$ cat src/rtl/stream_mux_pkg.sv
// ---------------------------------------------------------------------------
// stream_mux_pkg
// Shared constants and helpers for the stream multiplexer/arbiter slice.
//   MODE_RR    : round-robin arbitration, starting point rotates after each grant
//   MODE_FIXED : fixed priority, channel 0 always wins
//   calcCw()   : channel index width, never narrower than one bit
// ---------------------------------------------------------------------------
package stream_mux_pkg;

    localparam int MODE_RR    = 0;
    localparam int MODE_FIXED = 1;

    // A two-channel mux still needs one index bit, and a degenerate
    // single-channel build must not produce a zero-width bus.
    function automatic int calcCw(input int n);
        return (n <= 2) ? 1 : $clog2(n);
    endfunction

endpackage

$ cat src/rtl/rr_arbiter.sv
// ---------------------------------------------------------------------------
// rr_arbiter
// Purely combinational single-grant arbiter.
//   req       : per-channel request, bit i is channel i
//   ptr       : round-robin start index (ignored in fixed-priority mode)
//   grant     : one-hot grant, zero when nobody requests
//   grant_idx : binary index of the granted channel
//   any_grant : at least one channel was granted
// ---------------------------------------------------------------------------
module rr_arbiter
    import stream_mux_pkg::*;
#(
    parameter  int NCH  = 4,
    parameter  int MODE = MODE_RR,
    localparam int CW   = calcCw(NCH)
) (
    input  logic [NCH-1:0] req,
    input  logic [CW-1:0]  ptr,
    output logic [NCH-1:0] grant,
    output logic [CW-1:0]  grant_idx,
    output logic           any_grant
);

    logic [CW-1:0] startIdx;

    // Fixed priority is simply a round-robin scan that always starts at 0.
    assign startIdx = (MODE == MODE_FIXED) ? '0 : ptr;

    // The wrapping scan is split into two upward passes: first the channels
    // at or above the start index, then (only if nothing was found) the
    // whole vector from 0, which covers the channels below the start.
    always_comb begin
        grant     = '0;
        grant_idx = '0;
        any_grant = 1'b0;
        for (int i = 0; i < NCH; i++) begin
            if (!any_grant && req[i] && (CW'(i) >= startIdx)) begin
                grant[i]  = 1'b1;
                grant_idx = CW'(i);
                any_grant = 1'b1;
            end
        end
        for (int i = 0; i < NCH; i++) begin
            if (!any_grant && req[i]) begin
                grant[i]  = 1'b1;
                grant_idx = CW'(i);
                any_grant = 1'b1;
            end
        end
    end

endmodule

$ cat src/rtl/stream_mux_arb.sv
// ---------------------------------------------------------------------------
// stream_mux_arb
// N-channel registered stream multiplexer with built-in arbitration.
// One requesting channel is granted per cycle and its beat is captured in a
// single-entry output register; a full register that is being drained in the
// same cycle reloads without a bubble.
//   clk, rst  : clock, synchronous active-high reset
//   in_valid  : per-channel request
//   in_data   : packed channel data, channel i at [i*WIDTH +: WIDTH]
//   in_ready  : per-channel accept, one-hot or zero
//   out_valid : output register holds a beat
//   out_ready : consumer accepts the held beat
//   out_data  : data of the held beat
//   out_ch    : source channel of the held beat
// ---------------------------------------------------------------------------
module stream_mux_arb
    import stream_mux_pkg::*;
#(
    parameter  int NCH   = 4,
    parameter  int WIDTH = 8,
    parameter  int MODE  = MODE_RR,
    localparam int CW    = calcCw(NCH)
) (
    input  logic                 clk,
    input  logic                 rst,
    input  logic [NCH-1:0]       in_valid,
    input  logic [NCH*WIDTH-1:0] in_data,
    output logic [NCH-1:0]       in_ready,
    output logic                 out_valid,
    input  logic                 out_ready,
    output logic [WIDTH-1:0]     out_data,
    output logic [CW-1:0]        out_ch
);

    logic [NCH-1:0]   grant;
    logic [CW-1:0]    grantIdx;
    logic             anyGrant;
    logic             canLoad;
    logic             inXfer;
    logic [WIDTH-1:0] selData;

    logic [CW-1:0]    ptr_q, ptr_d;
    logic             outValid_q;
    logic [WIDTH-1:0] outData_q;
    logic [CW-1:0]    outCh_q;

    rr_arbiter #(
        .NCH  (NCH),
        .MODE (MODE)
    ) uArbiter (
        .req       (in_valid),
        .ptr       (ptr_q),
        .grant     (grant),
        .grant_idx (grantIdx),
        .any_grant (anyGrant)
    );

    // The register can take a new beat when empty or when its current beat
    // leaves this cycle. Reset masks every accept so no beat is lost.
    assign canLoad  = !outValid_q || out_ready;
    assign inXfer   = anyGrant && canLoad && !rst;
    assign in_ready = inXfer ? grant : '0;

    // One-hot AND-OR select of the granted channel's data.
    always_comb begin
        selData = '0;
        for (int i = 0; i < NCH; i++) begin
            if (grant[i]) begin
                selData = in_data[i*WIDTH +: WIDTH];
            end
        end
    end

    // Round-robin pointer moves just past the winner; it wraps explicitly
    // so it never reaches NCH even when NCH is not a power of two.
    always_comb begin
        ptr_d = ptr_q;
        if ((MODE == MODE_RR) && inXfer) begin
            ptr_d = (grantIdx == CW'(NCH-1)) ? '0 : grantIdx + CW'(1);
        end
    end

    // Output register: load on an input transfer, otherwise empty out when
    // the consumer takes the beat. Data and channel persist after draining.
    always_ff @(posedge clk) begin
        if (rst) begin
            ptr_q      <= '0;
            outValid_q <= 1'b0;
            outData_q  <= '0;
            outCh_q    <= '0;
        end else begin
            ptr_q <= ptr_d;
            if (inXfer) begin
                outValid_q <= 1'b1;
                outData_q  <= selData;
                outCh_q    <= grantIdx;
            end else if (out_ready) begin
                outValid_q <= 1'b0;
            end
        end
    end

    assign out_valid = outValid_q;
    assign out_data  = outData_q;
    assign out_ch    = outCh_q;

endmodule

$ cat config.mk
export PLATFORM = asap7
export DESIGN_NAME = stream_mux_arb
export DESIGN_NICKNAME = d
export VERILOG_FILES = /design/src/rtl/stream_mux_pkg.sv /design/src/rtl/rr_arbiter.sv /design/src/rtl/stream_mux_arb.sv
export SDC_FILE = /design/constraint.sdc
export NUM_CORES = 1
export LEC_CHECK = 0
export BUFFER_PORTS_ARGS = -buffer_cell BUFx4_ASAP7_75t_R
export CORE_ASPECT_RATIO = 1.25
export CORE_UTILIZATION = 35
export CORNER = WC
export CTS_CLUSTER_SIZE = 16
export DETAILED_ROUTE_END_ITERATION = 10
export PLACE_DENSITY = 0.72
export SYNTH_ARGS = -nofsm -noshare
export SYNTH_HDL_FRONTEND = slang
export SYNTH_SLANG_ARGS = --single-unit
$ cat constraint.sdc
# times in ps, capacitances in fF
create_clock -name clk -period 930 [get_ports clk]
set_clock_uncertainty 10 [all_clocks]
set_input_delay 93 -clock clk [delete_from_list [all_inputs] [get_ports clk]]
set_output_delay 93 -clock clk [all_outputs]
set_load 1 [all_outputs]
* After elaboration in Yosys (flattened, before gate mapping)
Cells that the tools add are included.
** Operators by class
- Add/subtract/negate cells :: 1
- Multipliers :: 0
- Divide/modulo/power cells :: 0
- Order comparisons :: 3
- Equality and inequality tests :: 1
- Shift-type cells :: 0
- Multiplexer cells :: 30
- Bitwise operators :: 0
- Reductions and logical operators :: 23
** Operators with widths (count)
- $mux 8 :: 4
- $mux 1 :: 18
- $mux 2 :: 7
- $logic_and 1x1->1 :: 12
- $logic_not 1->1 :: 9
- $ge 1x2->1 const A :: 2
- $mux 4 :: 1
- $add 2x1->2 const B :: 1
- $eq 2x2->1 const B :: 1
- $ge 2x2->1 const A :: 1
- $reduce_bool 2->1 :: 1
- $logic_or 1x1->1 :: 1
** Storage, ports and cells
- Flip-flop bits (word level) :: 13
- Bits in latches :: 0
- RAM bits :: 0
- Memory bits (read-only) :: 0
- Bits of input ports :: 39
- Output and inout bits :: 15
- Logic and storage cells :: 62
- Memories kept :: 0

* Depth between registers and ports, before layout
- Depth in word-level cells :: 29
- Depth in mapped cells :: 7
- Mapped depth without buffers :: 5

* By module
From an unflattened synthesis, not the netlist that was laid out.
** Unflattened totals
- Cells, all modules :: 155
- Area, all modules :: 16.271 um2
** By module, submodules not included
- stream_mux_arb :: instances 1, cells each 121, area each 13.005 um2
- rr_arbiter :: instances 1, cells each 34, area each 3.266 um2

* Worst setup path after synthesis
OpenSTA, ideal clock, no wires.
- Kind :: input to output
- Start :: input port in_valid[2]
- End :: output port in_ready[0]
- Arrival :: 346.5 ps
- Slack :: 480.5 ps
- Stages on the path :: 6
- Cells stage by stage :: BUFx6f > OR4x1 > OA21x2 > AND2x4 > OA211x2 > BUFx6f
** On the way
- Cells in the longest elaborated chain, start to end :: 21
- Elaborated cells on any way between the ends :: 22
- Classes of those cells :: mux (8); reduce/logical (14)
** RTL lines
- start, declared :: line stream_mux_arb.sv:26 : input logic [NCH-1:0] in_valid,
- $logic_and 1x1->1 (2 in a row) :: line rr_arbiter.sv:37 : if (!any_grant && req[i] && (CW'(i) >= startIdx)) begin
- $mux 1 :: line rr_arbiter.sv:37
- $logic_not 1->1 :: line rr_arbiter.sv:37
- $logic_and 1x1->1 :: line rr_arbiter.sv:37
- $mux 1 :: line rr_arbiter.sv:37
- $logic_not 1->1 :: line rr_arbiter.sv:44 : if (!any_grant && req[i]) begin
- $logic_and 1x1->1 :: line rr_arbiter.sv:44
- $mux 1 :: line rr_arbiter.sv:44
- [... 3 more ...]
- $logic_not 1->1 :: line rr_arbiter.sv:44
- $logic_and 1x1->1 :: line rr_arbiter.sv:44
- $mux 1 :: line rr_arbiter.sv:44
- $logic_not 1->1 :: line rr_arbiter.sv:44
- $logic_and 1x1->1 :: line rr_arbiter.sv:44
- $mux 1 :: line rr_arbiter.sv:44
- $logic_and 1x1->1 (2 in a row) :: line stream_mux_arb.sv:61 : assign inXfer = anyGrant && canLoad && !rst;
- $mux 4 * :: line stream_mux_arb.sv:62 : assign in_ready = inXfer ? grant : '0;
- end, declared :: line stream_mux_arb.sv:28 : output logic [NCH-1:0] in_ready,
Every way passes the cells marked *; elsewhere a longest branch is shown, timed or not.

* Worst setup path in the final report
- Start :: register ptr_q[1]
- End :: output port in_ready[1]
** On the way
- Cells in the longest elaborated chain, start to end :: 29
- Elaborated cells on any way between the ends :: 33
- Classes of those cells :: order compare (3); mux (11); reduce/logical (19)
** RTL lines
- start, declared :: line stream_mux_arb.sv:42 : logic [CW-1:0] ptr_q, ptr_d;
- start signal, assigned :: line stream_mux_arb.sv:92 : ptr_q <= ptr_d;
- $ge 1x2->1 :: line rr_arbiter.sv:37
- $logic_and 1x1->1 :: line rr_arbiter.sv:37
- $mux 1 :: line rr_arbiter.sv:37
- $logic_not 1->1 :: line rr_arbiter.sv:37
- $logic_and 1x1->1 (2 in a row) :: line rr_arbiter.sv:37
- $mux 1 :: line rr_arbiter.sv:37
- $logic_not 1->1 :: line rr_arbiter.sv:37
- $logic_and 1x1->1 (2 in a row) :: line rr_arbiter.sv:37
- [... 10 more ...]
- $logic_not 1->1 :: line rr_arbiter.sv:44
- $logic_and 1x1->1 :: line rr_arbiter.sv:44
- $mux 1 :: line rr_arbiter.sv:44
- $logic_not 1->1 :: line rr_arbiter.sv:44
- $logic_and 1x1->1 :: line rr_arbiter.sv:44
- $mux 1 :: line rr_arbiter.sv:44
- $logic_and 1x1->1 (2 in a row) :: line stream_mux_arb.sv:61
- $mux 4 * :: line stream_mux_arb.sv:62
Marks and branches as above.

==> results.toml <==
[clocking]
cts_buffer_depth = 2
cts.sink_count = 13
clockRootBuffer = "BUFx2"
path_clk_slew_ps = 38
htreeDepth = 1
cts_tree = "done"
ctsResizeCount = 0
postCtsSetupRepairBufs = 0
postCtsHoldBufs = 0
clk_latency_ps = 61
cts_buffers = 3

[critical_path]
slowest_stage = "DFFHQNx1"
cp_top_family = "compound AO/OA/AOI/OAI gates"
required_ps = 827
critPathBufInv = 2
arrival_ps = 473
path_cells = "INVx1, AO21x1, AOI221x1, AND2x2, BUFx4"
r2r_slack_ps = 496
crit_type = "reg2out"
worstPathMaxFanout = 12
critPathLaunchType = "register"
max_stage_delay_ps = 118
crit_path_end_kind = "output port"

[floorplan]
io-pin-count = 54
die-width_microns = 7.96
die_h_microns = 9.45
die_area_sq_um = 75.2
initial_core_util_pct = 36.2
fp-row-count = 27
core-area_sq_um = 42.9

[finish]
layout.nets = 215
area_growth_pct = 40.2
nFillCells = 237
drive_gt1_share_pct = 41.7
antenna_cells = 0
finalInstanceArea_sq_um = 21.8

[power]
p_int_w = 0.0000277
power.share.combinational_pct = 41.0
power-per-cell-area_nw_per_um2 = 1840
leakagePower_nw = 258
p_clk_share_pct = 18.8
switching_share_pct = 30.2
switchingPower_w = 0.0000121
irDropWorstVdd_mv = 1.02
power_frac_seq_pct = 40.2

[synth]
yosys_warnings = 1
syn_area_per_cell_sq_um = 0.120
syn_inst = 130
seq_area_frac_synth_pct = 24.4
ys_ff_latch = 13
syn_area_sq_um = 15.5
syn-num-nets = 169
ys_types = 22

[placed_design]
place_area_sq_um = 21.5
dp_hpwl_microns = 322
gp_congestion = 0.519
io_buffer_count = 53

[routing]
drt-wirelength-per-cell_microns = 1.67
ant_nets = 0
vias_per_cell = 6.14
vias = 1407
drtIter0Drc = 107
wl_m2_microns = 124
detail_route.wirelength_microns = 383
drcViolationCount = 0
route.m4.wl_microns = 41
dr_wl_m3_microns = 184
firstDrtPassIters = 3

[sta]
fin_crit_sh_pct = 62.0
fmax_mhz = 1740
fin_crit_ps = 576
worstMarginPinSlew_ps = 198
fin_setup_tns_ps = 0
finalSetupViolCount = 0
final_hold_viol_count = 0
maxSlewHeadroom_pct = 38.1
grt_setup_unrepaired = "no"
drv_slew = 0

[grt]
grt_overflow = 0
grt_max_degree = 18
grt_util_all_layers_pct = 6.58
grt_pass1_vias = 1426
grt_pass1_wl_microns = 616

[job]
maxCapViolations = 0

[worst_hold_path]
hold_class = "in2reg"

[run_status]
status = "finished clean"
[state kept, by name, summed over array words and instances (netlist names)]
name       flops
out_valid      1
out_data       8
out_ch         2
ptr_q          2
[per-stage QoR]
| stage | util (%) | instances | power [W] | setup slack (ps) | hold WS, ps |
|---|---|---|---|---|---|
| 2_1_floorplan | - | 130 | 0.0000266 | 481 | 76.0 |
| 3_3_place_gp | 50.1 | 225 | 0.0000330 | 384 | 96.6 |
| 3_5_place_dp | 50.1 | 225 | 0.0000330 | 382 | 97.6 |
| 4_1_cts | 50.8 | 229 | 0.0000403 | 352 | 40.5 |
| 5_1_grt | 50.8 | 229 | 0.0000416 | 325 | 38.8 |
| 6_report | 50.8 | 229 | 0.0000400 | 354 | 40.7 |
[final timing paths]
check                           cells after the start           to  startpoint
worst max-delay path                                5  in_ready[1]    ptr_q[1]
worst min-delay path                                2     ptr_q[0]         rst
worst max register to register                      5     ptr_q[0]    ptr_q[1]
worst min register to register                      2    out_ch[0]   out_ch[0]
[layer usage]
layer	vias up	part of all wire (%)	global-route usage, %
M6	0	0	0
M5	0	8.6	3.74
M1	566	-	-
M3	97	48	12.5
M4	34	11	3.06
M2	710	32	12.9
M7	-	0	0
[power groups by stage]
stage / Clock (W) / Combinational [W] / Sequential, W
2_1_floorplan: 0 / 0.0000103 / 0.0000162
3_3_place_gp: 0 / 0.0000164 / 0.0000166
3_5_place_dp: 0 / 0.0000165 / 0.0000166
4_1_cts: 0.00000769 / 0.0000165 / 0.0000161
5_1_grt: 0.00000827 / 0.0000172 / 0.0000161
6_report: 0.00000754 / 0.0000164 / 0.0000161
[Yosys cell counts]
cell type	n	share of area (%)
BUFx6f	2	1.9
OR4x1	1	0.66
DFFHQNx1	13	24
INVx1	15	4.2
AND2x4	1	0.94
AOI211x1	1	1.1
OA211x2	2	1.5
OR2x2	1	0.56
AND3x1	10	5.6
BUFx2	10	4.7
AOI21x1	9	6.8
NAND2x1	17	9.6
AO221x1	16	15
OAI21x1	2	1.5
AND2x2	1	0.56
AO22x1	8	6.8
AO21x1	4	2.3
OAI22x1	1	0.94
OA21x2	10	6.6
OA22x2	1	0.94
AOI221x1	1	1.3
NOR2x1	4	2.3
[cell type report]
type / instances / area (sq um) / share of cell area (%)
Clock buffer: 4 / 0.292 / 1.34
Sequential cell: 13 / 3.79 / 17.4
Multi-Input combinational cell: 90 / 10.1 / 46.2
Inverter: 15 / 0.656 / 3.01
Tap cell: 54 / 1.57 / 7.22
Timing Repair Buffer: 53 / 5.41 / 24.8
[cell usage in the layout (no fill, tap or decap)]
cell and count:
OR2x2 1, AOI21x1 9, OAI21x1 2, BUFx2 4, NOR2x1 4, OA22x2 1, OA21x2 10, AO21x1 4
OA211x2 2, AND2x4 1, AO22x1 8, BUFx4 53, NAND2x1 17, AOI211x1 1, DFFHQNx1 13, AO221x1 16
AND2x2 1, INVx1 15, AOI221x1 1, OR4x1 1, OAI22x1 1, AND3x1 10
[logic make-up (layout without fill, tap and decap cells)]
kind of cell | after synthesis | after routing | share of synthesized area [%]
AOI/OAI and AO/OA | 55 | 55 | 44.7
DFF | 13 | 13 | 24.4
and+or+nand+nor | 35 | 35 | 20.2
buffers and inverters | 27 | 72 | 10.8
[worst register-to-register path: cells and delay by family (launching register included)]
family	cells	stage delay, ps
flops	1	118
buf+inv	1	79
compound gates	4	205
Note: power is estimated with default switching activity, not from simulation.
